$ cat config.mk
export PLATFORM = ihp-sg13g2
export DESIGN_NAME = norm_list_ctrl
export DESIGN_NICKNAME = d
export VERILOG_FILES = /design/src/rtl/norm_list_ctrl.sv
export SDC_FILE = /design/constraint.sdc
export NUM_CORES = 1
export LEC_CHECK = 0
export ABC_AREA = 1
export BUFFER_PORTS_ARGS = -buffer_cell sg13g2_buf_2
export CAP_MARGIN = 0
export CORE_MARGIN = 30
export CORE_UTILIZATION = 45
export CTS_BUF_LIST = sg13g2_buf_4 sg13g2_buf_8
export DETAILED_ROUTE_END_ITERATION = 12
export PLACE_DENSITY = 0.89
export SYNTH_ARGS = -nofsm -noshare
export SYNTH_HDL_FRONTEND = slang
export SYNTH_SLANG_ARGS = --single-unit
export TNS_END_PERCENT = 20
$ cat constraint.sdc
create_clock -name clk -period 0.9 [get_ports clk]
set_clock_uncertainty 0.1 [all_clocks]
set_input_delay 0.045 -clock clk [delete_from_list [all_inputs] [get_ports clk]]
set_output_delay 0.045 -clock clk [all_outputs]
set_load 0.005 [all_outputs]
$ cat src/rtl/norm_list_ctrl.sv
// Sequencer for the linked-list norm-squared datapath: clears it, walks the list
// from the head pointer in word 0, flushes the square/accumulate pipeline and returns the result.
module norm_list_ctrl #(
    parameter int unsigned RD_LAT  = 0,
    parameter int unsigned MAX_LEN = 127
) (
    input  logic        clk,
    input  logic        rst,
    input  logic        start,
    input  logic        DONE_i,
    input  logic [6:0]  LEN,
    input  logic [46:0] NORM2,
    output logic        Load_Add_R,
    output logic        Load_I_R,
    output logic        sel_A1,
    output logic        inc_len,
    output logic        dp_clr_n,
    output logic        busy,
    output logic        done,
    output logic        err,
    output logic [46:0] norm2,
    output logic [6:0]  len
);

    localparam int unsigned   WW        = (RD_LAT > 0) ? $clog2(RD_LAT + 1) : 1;
    localparam logic [WW-1:0] LAT       = WW'(RD_LAT);
    localparam logic [6:0]    LEN_LIMIT = 7'(MAX_LEN);

    typedef enum logic [3:0] {
        ST_IDLE,
        ST_CLEAR,
        ST_HEAD_RD,
        ST_HEAD_LD,
        ST_CHECK,
        ST_XY_RD,
        ST_XY_LD,
        ST_NXT_RD,
        ST_NXT_LD,
        ST_FLUSH1,
        ST_FLUSH2,
        ST_DONE
    } state_t;

    state_t        r_state;
    state_t        w_nxt;
    logic [WW-1:0] r_wait;
    logic [WW-1:0] w_wait_nxt;
    logic          w_rd_ready;
    logic          w_err_nxt;

    logic          r_ld_add;
    logic          r_ld_i;
    logic          r_sel;
    logic          r_inc;
    logic          r_clr_n;
    logic          r_busy;
    logic          r_done;
    logic          r_err;
    logic [46:0]   r_norm2;
    logic [6:0]    r_len;

    logic          w_ld_add;
    logic          w_ld_i;
    logic          w_sel;
    logic          w_inc;
    logic          w_clr_n;
    logic          w_busy;
    logic          w_done;

    assign w_rd_ready = (r_wait == LAT);

    always_ff @(posedge clk or negedge rst) begin
        if (!rst) begin
            r_state <= ST_IDLE;
            r_wait  <= '0;
        end else begin
            r_state <= w_nxt;
            r_wait  <= w_wait_nxt;
        end
    end

    always_comb begin
        w_nxt      = r_state;
        w_wait_nxt = '0;
        w_err_nxt  = r_err;
        case (r_state)
            ST_IDLE: begin
                if (start) begin
                    w_nxt     = ST_CLEAR;
                    w_err_nxt = 1'b0;
                end
            end
            ST_CLEAR:   w_nxt = ST_HEAD_RD;
            ST_HEAD_RD: begin
                if (w_rd_ready) w_nxt = ST_HEAD_LD;
                else            w_wait_nxt = r_wait + 1'b1;
            end
            ST_HEAD_LD: w_nxt = ST_CHECK;
            ST_CHECK: begin
                if (DONE_i) begin
                    w_nxt = ST_FLUSH1;
                end else if (LEN == LEN_LIMIT) begin
                    w_nxt     = ST_FLUSH1;
                    w_err_nxt = 1'b1;
                end else begin
                    w_nxt = ST_XY_RD;
                end
            end
            ST_XY_RD: begin
                if (w_rd_ready) w_nxt = ST_XY_LD;
                else            w_wait_nxt = r_wait + 1'b1;
            end
            ST_XY_LD:   w_nxt = ST_NXT_RD;
            ST_NXT_RD: begin
                if (w_rd_ready) w_nxt = ST_NXT_LD;
                else            w_wait_nxt = r_wait + 1'b1;
            end
            ST_NXT_LD:  w_nxt = ST_CHECK;
            ST_FLUSH1:  w_nxt = ST_FLUSH2;
            ST_FLUSH2:  w_nxt = ST_DONE;
            ST_DONE:    w_nxt = ST_IDLE;
            default:    w_nxt = ST_IDLE;
        endcase
    end

    // Control outputs are decoded from the next state and registered, so each
    // pulse lines up with its state and is glitch-free at the datapath.
    always_comb begin
        w_ld_add = (w_nxt == ST_HEAD_LD) || (w_nxt == ST_NXT_LD);
        w_ld_i   = (w_nxt == ST_XY_LD) || (w_nxt == ST_FLUSH1) || (w_nxt == ST_FLUSH2);
        w_sel    = (w_nxt == ST_XY_RD) || (w_nxt == ST_XY_LD);
        w_inc    = (w_nxt == ST_XY_LD);
        w_clr_n  = (w_nxt != ST_CLEAR);
        w_busy   = (w_nxt != ST_IDLE);
        w_done   = (w_nxt == ST_DONE);
    end

    always_ff @(posedge clk or negedge rst) begin
        if (!rst) begin
            r_ld_add <= 1'b0;
            r_ld_i   <= 1'b0;
            r_sel    <= 1'b0;
            r_inc    <= 1'b0;
            r_clr_n  <= 1'b1;
            r_busy   <= 1'b0;
            r_done   <= 1'b0;
            r_err    <= 1'b0;
            r_norm2  <= '0;
            r_len    <= '0;
        end else begin
            r_ld_add <= w_ld_add;
            r_ld_i   <= w_ld_i;
            r_sel    <= w_sel;
            r_inc    <= w_inc;
            r_clr_n  <= w_clr_n;
            r_busy   <= w_busy;
            r_done   <= w_done;
            r_err    <= w_err_nxt;
            // The accumulator holds its final value throughout DONE.
            if (r_state == ST_DONE) begin
                r_norm2 <= NORM2;
                r_len   <= LEN;
            end
        end
    end

    assign Load_Add_R = r_ld_add;
    assign Load_I_R   = r_ld_i;
    assign sel_A1     = r_sel;
    assign inc_len    = r_inc;
    assign dp_clr_n   = r_clr_n;
    assign busy       = r_busy;
    assign done       = r_done;
    assign err        = r_err;
    assign norm2      = r_norm2;
    assign len        = r_len;

endmodule

==> impl_metrics.tcl, run 1 <==
set metrics [dict create \
    status "complete, but fails checks" \
    failed_checks "fanout limit, setup timing" \
    metal2_length_um 8620 \
    fmax_mhz 974 \
    worstPathBufferInverterCount 3 \
    layoutNonFillerInstCount 428 \
    drcViolationCount 0 \
    cts_sinks 66 \
    yosys.area_share.simple 0.0640 \
    drt_iter0_markers 72 \
    insertion_delay_ps 330 \
    synthMostInstantiatedCell "dfrbpq_1" \
    grt_start_max_net_pins 17 \
    postRouteAntennaNets 0 \
    arrival_ps 1130 \
    p_int_mw 9.07 \
    route.metal3.wl_um 4810 \
    fin_crit_sh 1.14 \
    avgSynthCellArea_um2 27.1 \
    place_congestion 0.553 \
    cts_buffer_depth 2 \
    core_um2 10600 \
    clkTransAtPathRegs_ps 30 \
    area_growth_pct 57.2 \
    critPathTopFamily "buffers and inverters" \
    synthTopCellsByCount "dfrbpq_1 (66), mux2_1 (50), nand2_1 (14)" \
    maxSlewHeadroom 0.925 \
    hpwl_um 9720 \
    cp_slowest_cell "dfrbpq_2" \
    num_vias 2183 \
    routedWlPerCell_um 32.2 \
    hold_viol 0 \
    drive_gt1_frac 0.416 \
    yosysTopAreaCellShare 0.659 \
    initial_core_util 0.463 \
    pin_count 120 \
    grt_pass1_vias 2382 \
    syn-num-nets 239 \
    cp_slowest_stage_delay_ps 190 \
    rsz0062_at_grt "yes" \
    leakage_nw 263 \
    wl_um 13800 \
    period_needed_ps 1030 \
    tightest_slew_ps 187 \
    power_frac_seq 0.546 \
    powerDensity_nw_per_um2 1500 \
    ys_seq_area_frac 0.659 \
    worst_setup_path_end_kind "register" \
    overflow 0 \
    htreeDepth 4 \
    combPwrFrac 0.260 \
    grt_usage 0.0681 \
    critPathMaxFanout 6 \
    cts_inserted_buffers 17 \
    synth_xor_area_frac 0 \
    layout.nets 474 \
    drt-pass1-iter-count 4 \
    dieArea_um2 27000 \
    swShare 0.218 \
    synth_compound_area_frac 0.0118 \
    syn_inst 181 \
    dieWidth_um 164 \
    vias_per_cell 5.10 \
    critPathLaunchType "register" \
    ff2ff_setup_slack_ps -130 \
    p_switching_mw 2.52 \
    pwr-share-clk 0.194 \
    die_h_um 164 \
    slew_viol_final 0 \
    ys_warn_count 1 \
    drv_cap 0 \
    synth_seq_cells 66 \
    cts_tree "built" \
    synth_area_leaders "dfrbpq_1 (66%), mux2_1 (18%), buf_16 (4.6%)" \
    synth_comb_area_leader "multiplexers" \
    synth_largest_area_cell "dfrbpq_1" \
    antenna_found_initial 0 \
    taps 0 \
    setup_viol 59 \
    diodes 0 \
    synth_cell_types 19 \
    ys.flop_type "dfrbpq_1" \
    timing.hold.ws_ps 171 \
    portBuffers 119 \
    drv_fanout 1 \
    hold_path.class "primary input to register" \
    critPathKind "register to register" \
    clockRootBuffer "buf_4" \
    vdd_drop_max_v 0.0120 \
    stdcell_area_um2 7710 \
    dp_cells 336 \
    syn_area_um2 4900 \
    grt_pass1_wl_um 19100 \
    crit_required_ps 1000 \
    synth_mux_area_frac 0.201 \
    place_area_um2 6170 \
    route.metal4.wl_um 332 \
    setup_ws_ps -127 \
    rows 27 \
    crit_chain "nand2_2, nor3_2, buf_8, buf_16, buf_1, mux2_1" \
]
registers in the layout (all words and copies together) (netlist names):
| name | count |
|---|---|
| len | 7 |
| Load_Add_R | 1 |
| Load_I_R | 1 |
| dp_clr_n | 1 |
| norm2 | 47 |
| busy | 1 |
| r_state | 4 |
| inc_len | 1 |
| sel_A1 | 1 |
| done | 1 |
| err | 1 |
power groups by stage:
stage / logic (mW) / clock network, mW / registers [mW]
2_1_floorplan: 1.15 / 0 / 6.29
3_3_place_gp: 2.67 / 0 / 6.29
3_5_place_dp: 2.74 / 0 / 6.35
4_1_cts: 2.97 / 2.27 / 6.31
5_1_grt: 3.30 / 2.39 / 6.44
6_report: 3.02 / 2.25 / 6.33
through the flow:
stage	TNS, ps	utilization	setup slack [ps]	total power [mW]
5_1_grt	-7430	0.728	-182	12.1
6_report	-4810	0.728	-127	11.6
3_3_place_gp	-3980	0.583	-116	8.96
3_5_place_dp	-7010	0.584	-307	9.09
2_1_floorplan	-3060	-	-60.5	7.44
4_1_cts	-4900	0.724	-119	11.5
worst reg2reg max path: stages (launching register included):
cell and delay (ps):
dfrbpq_2 190, nand2_2 60, nor3_2 110, buf_8 120, buf_16 70, buf_1 70, mux2_1 180
metal layers:
| metal | vias up | track usage | share of wire |
|---|---|---|---|
| Metal5 | - | 0 | 0 |
| Metal2 | 1004 | 0.190 | 0.63 |
| Metal3 | 27 | 0.0883 | 0.35 |
| Metal4 | 0 | 0.00607 | 0.024 |
| Metal1 | 1152 | - | - |
path summary, 6_finish.rpt:
| path | startpoint | endpoint | cells past startpoint |
|---|---|---|---|
| hold reg to reg | err | err | 1 |
| max in group asynchronous | rst | norm2[7] | 4 |
| hold / removal | NORM2[37] | norm2[37] | 3 |
| setup reg to reg | r_state[0] | norm2[10] | 6 |
| min in group asynchronous | rst | norm2[35] | 3 |
| setup / recovery | r_state[0] | norm2[10] | 6 |
kinds of logic (layout without fill, tap and decap cells):
logic type,count (synthesis),count (layout)
AOI/OAI and AO/OA,6,6
buffers and inverters,17,264
DFF,66,66
muxes,54,54
and+or+nand+nor,38,38
placed cells by master (no fill, tap or decap), types with 4 or more instances in the layout:
cell type	n
nand2_2	4
mux2_1	50
dlygate4sd3_1	57
mux2_2	4
inv_1	24
nor2_1	7
nand2_1	11
o21ai_1	4
buf_8	20
buf_2	131
dfrbpq_1	64
buf_4	7
buf_1	22
timing repair:
| action | 4_1_cts | 5_1_grt |
|---|---|---|
| setup buffers | 2 | 2 |
| hold buffers | 57 | 0 |
| pin swaps | 3 | 4 |
| endpoints found under the hold margin | 70 | 0 |
| gates resized for setup | 10 | 7 |
| setup endpoints to repair | 56 | 63 |
layout make-up:
class / instances / area, um2
clock buffer: 17 / 392
timing repair buffer: 222 / 2550
clock inverter: 14 / 76.2
inverter: 11 / 61.7
fill: 417 / 2870
sequential: 66 / 3240
multi-input combinational: 98 / 1390
Note: power is estimated with default switching activity, not from simulation.
==> run 2, diff against run 1 <==
--- a/config.mk
+++ b/config.mk
@@ -12,7 +12,7 @@
 export CORE_UTILIZATION = 45
 export CTS_BUF_LIST = sg13g2_buf_4 sg13g2_buf_8
 export DETAILED_ROUTE_END_ITERATION = 12
-export PLACE_DENSITY = 0.89
+export PLACE_DENSITY = 0.86
 export SYNTH_ARGS = -nofsm -noshare
 export SYNTH_HDL_FRONTEND = slang
 export SYNTH_SLANG_ARGS = --single-unit
==> constraint.sdc (replaced) <==
create_clock -name clk -period 1.2 [get_ports clk]
set_clock_uncertainty 0.1 [all_clocks]
set_input_delay 0.06 -clock clk [delete_from_list [all_inputs] [get_ports clk]]
set_output_delay 0.06 -clock clk [all_outputs]
set_load 0.005 [all_outputs]
==> run 2 against run 1 <==
The flow finishes with violations (fanout limit); worst hold slack better by 10 ps; register-to-register slack better by 180 ps; combinational power decreased by 33%; cell count shrank 5.8%; core utilization is 3.3 points lower; via count is 3.6% lower; flip-flop and latch count stayed put; sequential share of layout area increased by 1.9 points; routed wire length fell by 2.6%; sequential power is 25% lower; die area unchanged; clock power shrank 25%.
==> impl_metrics.tcl, run 2 (synthesis results as in run 1) <==
set metrics [dict create \
    status "complete, but fails checks" \
    failed_checks "fanout limit" \
    num_vias 2104 \
    place_ws_ps 34.4 \
    hold_path.class "primary input to register" \
    htreeDepth 4 \
    powerDensity_nw_per_um2 1150 \
    crit_chain "nand2_2, nor3_2, buf_2, buf_4, mux2_1" \
    rsz0062_at_grt "yes" \
    post_cts.repair.setup_buffers 0 \
    grt.metal2_usage 0.186 \
    hold_viol 0 \
    drt-pass1-iter-count 4 \
    drive_gt1_frac 0.387 \
    arrival_ps 1260 \
    vdd_drop_max_v 0.0150 \
    slew_viol_final 0 \
    critPathLaunchType "register" \
    grt_usage 0.0687 \
    rows 27 \
    taps 0 \
    postRouteAntennaNets 0 \
    fmax_mhz 873 \
    layout.nets 449 \
    metal2_length_um 7850 \
    clockRootBuffer "buf_4" \
    overflow 0 \
    routedWlPerCell_um 33.3 \
    cp_slowest_stage_delay_ps 220 \
    cts_inserted_buffers 17 \
    cp_slowest_cell "dfrbpq_1" \
    area_growth_pct 50.1 \
    power_frac_seq 0.562 \
    pwr-share-clk 0.200 \
    route.metal3.wl_um 5380 \
    drcViolationCount 0 \
    period_needed_ps 1150 \
    vias_per_cell 5.22 \
    pin_count 120 \
    antenna_found_initial 0 \
    combPwrFrac 0.238 \
    tightest_slew_ps 228 \
    cts_buffer_depth 2 \
    diodes 0 \
    setup_ws_ps 54.2 \
    die_h_um 164 \
    wl_um 13400 \
    grt_start_max_net_pins 17 \
    place_congestion 0.552 \
    portBuffers 119 \
    mostFrequentLayoutCell "buf_2" \
    fin_crit_sh 0.955 \
    drv_fanout 1 \
    clkTransAtPathRegs_ps 30 \
    insertion_delay_ps 330 \
    fillerInstances 451 \
    worst_setup_path_end_kind "register" \
    grt_pass1_vias 2326 \
    p_int_mw 6.65 \
    stdcell_area_um2 7360 \
    largest_reg_flops 47 \
    final_cell_mix "buf_2 (124), dfrbpq_1 (66), dlygate4sd3_1 (57)" \
    swShare 0.214 \
    route.metal4.wl_um 175 \
    fin_total_pwr_mw 8.46 \
    core_um2 10600 \
    critPathKind "register to register" \
    drv_cap 0 \
    dieArea_um2 27000 \
    fin_tns_setup_ps 0 \
    setup_viol 0 \
    maxSlewHeadroom 0.909 \
    cts_tree "built" \
    grt.busiest_layer "Metal2" \
    leakage_nw 274 \
    grt_pass1_wl_um 19100 \
    p_switching_mw 1.81 \
    dieWidth_um 164 \
    crit_required_ps 1310 \
    hpwl_um 9330 \
    grt_util_metal4 0.00135 \
    cts_sinks 66 \
    place_area_um2 5950 \
    grt_util_metal3 0.0978 \
    drt_iter0_markers 105 \
    critPathMaxFanout 8 \
    initial_core_util 0.463 \
]
==> run 2: area by class of cell <==
class	count	area [um2]	share of cell area
sequential	66	3230	0.439
timing repair buffer	197	2240	0.304
multi-input combinational	98	1360	0.185
clock buffer	17	392	0.0532
clock inverter	14	76.2	0.0103
inverter	11	61.7	0.00838
==> run 2: power by group through the flow <==
stage               Clock, mW  Combinational [mW]  Sequential, mW
global placement            0                1.85            4.74
global route             1.82                2.19            4.83
detailed placement          0                1.89            4.75
CTS                      1.72                2.02            4.74
finish                   1.69                2.01            4.76
floorplan                   0               0.861            4.71
==> run 2: repair_timing <==
action	in CTS	in global routing
endpoints found under the setup margin	0	23
endpoints found under the hold margin	68	0
gates resized for setup	0	2
hold buffers	57	0
==> run 2: layer usage <==
layer,share of wire,vias up
Metal1,-,1100
Metal3,0.40,24
Metal2,0.59,980
Metal4,0.013,0
Metal5,0,-
==> run 2: critical path: cells and delay by family, from the launching register on <==
family	cells	cell delay, ps
buffers and inverters	2	310
flip-flops	1	220
multiplexers	1	180
AND/OR/NAND/NOR	2	210
==> run 2: through the flow <==
stage,utilization,hold slack [ps],cells
final,0.696,181,403
after global routing,0.696,151,403
after CTS,0.695,163,403
after detailed placement,0.563,150,315
after global placement,0.563,149,315
after floorplan,-,57.0,181
==> run 2: final timing paths <==
kind,start,end,slack (ps),cells after the start
worst min register to register,err,err,210,1
worst min-delay path,NORM2[37],norm2[37],180,3
worst max register to register,r_state[1],norm2[22],50,5
min in group asynchronous,rst,norm2[1],240,2
max in group asynchronous,rst,len[2],380,4
worst max-delay path,r_state[1],norm2[22],50,5
==> run 3, diff against run 2 <==
==> constraint.sdc (replaced) <==
create_clock -name clk -period 1.1 [get_ports clk]
set_clock_uncertainty 0.1 [all_clocks]
set_input_delay 0.275 -clock clk [delete_from_list [all_inputs] [get_ports clk]]
set_output_delay 0.275 -clock clk [all_outputs]
set_load 0.005 [all_outputs]
==> run 3 against run 2 <==
The run still ends with fanout limit unresolved; sequential share of layout area grew 4.9 points; clock power grew 8%; first-iteration DRC count shrank 13%; routed wire length shrank 14%; core utilization shrank 7.0 points; flip-flop and latch count is the same; clock-buffer cell count is the same; register-to-register slack lost 20 ps; via count shrank 9.7%; worst hold slack lost 150 ps; cell count shrank 13%; worst setup slack lost 24 ps; critical path type unchanged; highest routed layer unchanged.
==> impl_metrics.tcl, run 3 (synthesis results as in run 1) <==
set metrics [dict create \
    metal2_length_um 6060 \
    routedWlPerCell_um 32.7 \
    vias_per_cell 5.40 \
    htreeDepth 4 \
    grt_usage 0.0571 \
    crit_required_ps 1210 \
    status "complete, but fails checks" \
    crit_chain "nand2_2, nor3_2, buf_4, buf_8, mux2_1" \
    insertion_delay_ps 330 \
    tightest_slew_ps 212 \
    cts_tree "built" \
    worst_setup_path_end_kind "register" \
    grt_pass1_vias 2076 \
    failed_checks "fanout limit" \
    drv_fanout 1 \
    fin_crit_sh 0.973 \
    drv_cap 0 \
    setup_viol 0 \
    rsz0062_at_grt "yes" \
    dieWidth_um 164 \
    period_needed_ps 1070 \
    overflow 0 \
    hpwl_um 9390 \
    postRouteAntennaNets 0 \
    dp_cells 317 \
    setup_ws_ps 30.2 \
    cp_slowest_stage_delay_ps 220 \
    antenna_found_initial 0 \
    maxSlewHeadroom 0.915 \
    portBuffers 119 \
    drt-pass1-iter-count 4 \
    layout.nets 398 \
    dieArea_um2 27000 \
    cp_slowest_cell "dfrbpq_1" \
    post_cts.repair.setup_buffers 0 \
    core_um2 10600 \
    rows 27 \
    hold_viol 0 \
    cts_sinks 66 \
    route.metal4.wl_um 227 \
    diodes 0 \
    clockRootBuffer "buf_4" \
    largest_reg_flops 47 \
    route.metal3.wl_um 5240 \
    critPathMaxFanout 8 \
    grt_pass1_wl_um 15800 \
    layoutNonFillerInstCount 352 \
    drcViolationCount 0 \
    place_congestion 0.555 \
    final_util 0.626 \
    timing.hold.ws_ps 29.3 \
    die_h_um 164 \
    leakage_nw 301 \
    num_vias 1900 \
    vdd_drop_max_v 0.00817 \
    wl_um 11500 \
    slew_viol_final 0 \
    cts_inserted_buffers 17 \
    critPathLaunchType "register" \
    powerDensity_nw_per_um2 1370 \
    critPathKind "register to register" \
    mostFrequentLayoutCell "buf_2" \
    initial_core_util 0.463 \
    taps 0 \
    place_ws_ps 33.5 \
    clkTransAtPathRegs_ps 30 \
    grt_start_max_net_pins 17 \
    area_growth_pct 35.0 \
    fmax_mhz 935 \
    drt_iter0_markers 91 \
    cts_buffer_depth 2 \
    drive_gt1_frac 0.457 \
    pin_count 120 \
    hold_path.class "primary input to register" \
    arrival_ps 1180 \
    final_cell_mix "buf_2 (122), dfrbpq_1 (66), mux2_1 (50)" \
]
[run 3: cell types whose count changed in the layout (fill, tap and decap cells not counted), sizes merged]
cell | previous run | this run
buf | 157 | 159
dlygate4sd3 | 57 | 4
[run 3: critical path: cells and delay by family (launching register included)]
family / cells / cell delay [ps]
multiplexers: 1 / 160
AND/OR/NAND/NOR: 2 / 190
buffers and inverters: 2 / 270
flip-flops: 1 / 220
[run 3: metal layers]
layer	global-route usage	vias up	part of all wire
Metal1	-	998	-
Metal3	0.0931	41	0.45
Metal4	0.00135	0	0.020
Metal2	0.139	861	0.53
Metal5	0	-	0
[run 3: layout make-up]
type	count	area (um2)
fillers	527	3960
flip-flops and latches	66	3230
clock inverters	14	76.2
multi-input cells	98	1360
inverters	11	61.7
clock buffers	17	392
repair buffers	146	1490
[run 3: stage by stage]
step / setup TNS, ps / power [mW] / area, um2
3_3_place_gp: 0 / 7.22 / 6050
6_report: 0 / 9.08 / 6620
5_1_grt: -216 / 9.50 / 6620
2_1_floorplan: 0 / 6.08 / 4900
4_1_cts: 0 / 9.16 / 6520
3_5_place_dp: 0 / 7.30 / 6050
[run 3: power breakdown]
part           internal (mW)  switching (mW)  total [mW]
sequential              4.79           0.363        5.15
combinational           1.28           0.820        2.10
clock                   1.13           0.699        1.83
total                   7.20            1.88        9.08
[run 3: final timing paths]
path,slack [ps],endpoint,depth (start not counted),startpoint
max,30,norm2[7],5,r_state[1]
min in group asynchronous,110,norm2[4],1,rst
min reg2reg,220,err,1,err
max reg2reg,30,norm2[7],5,r_state[1]
min,30,norm2[4],2,NORM2[4]
max in group asynchronous,510,norm2[19],3,rst
[run 3: repair_timing]
action	CTS	global route
endpoints found under the setup margin	0	22
hold buffers	0	4
hold endpoints to repair	0	4
resized for setup	0	5
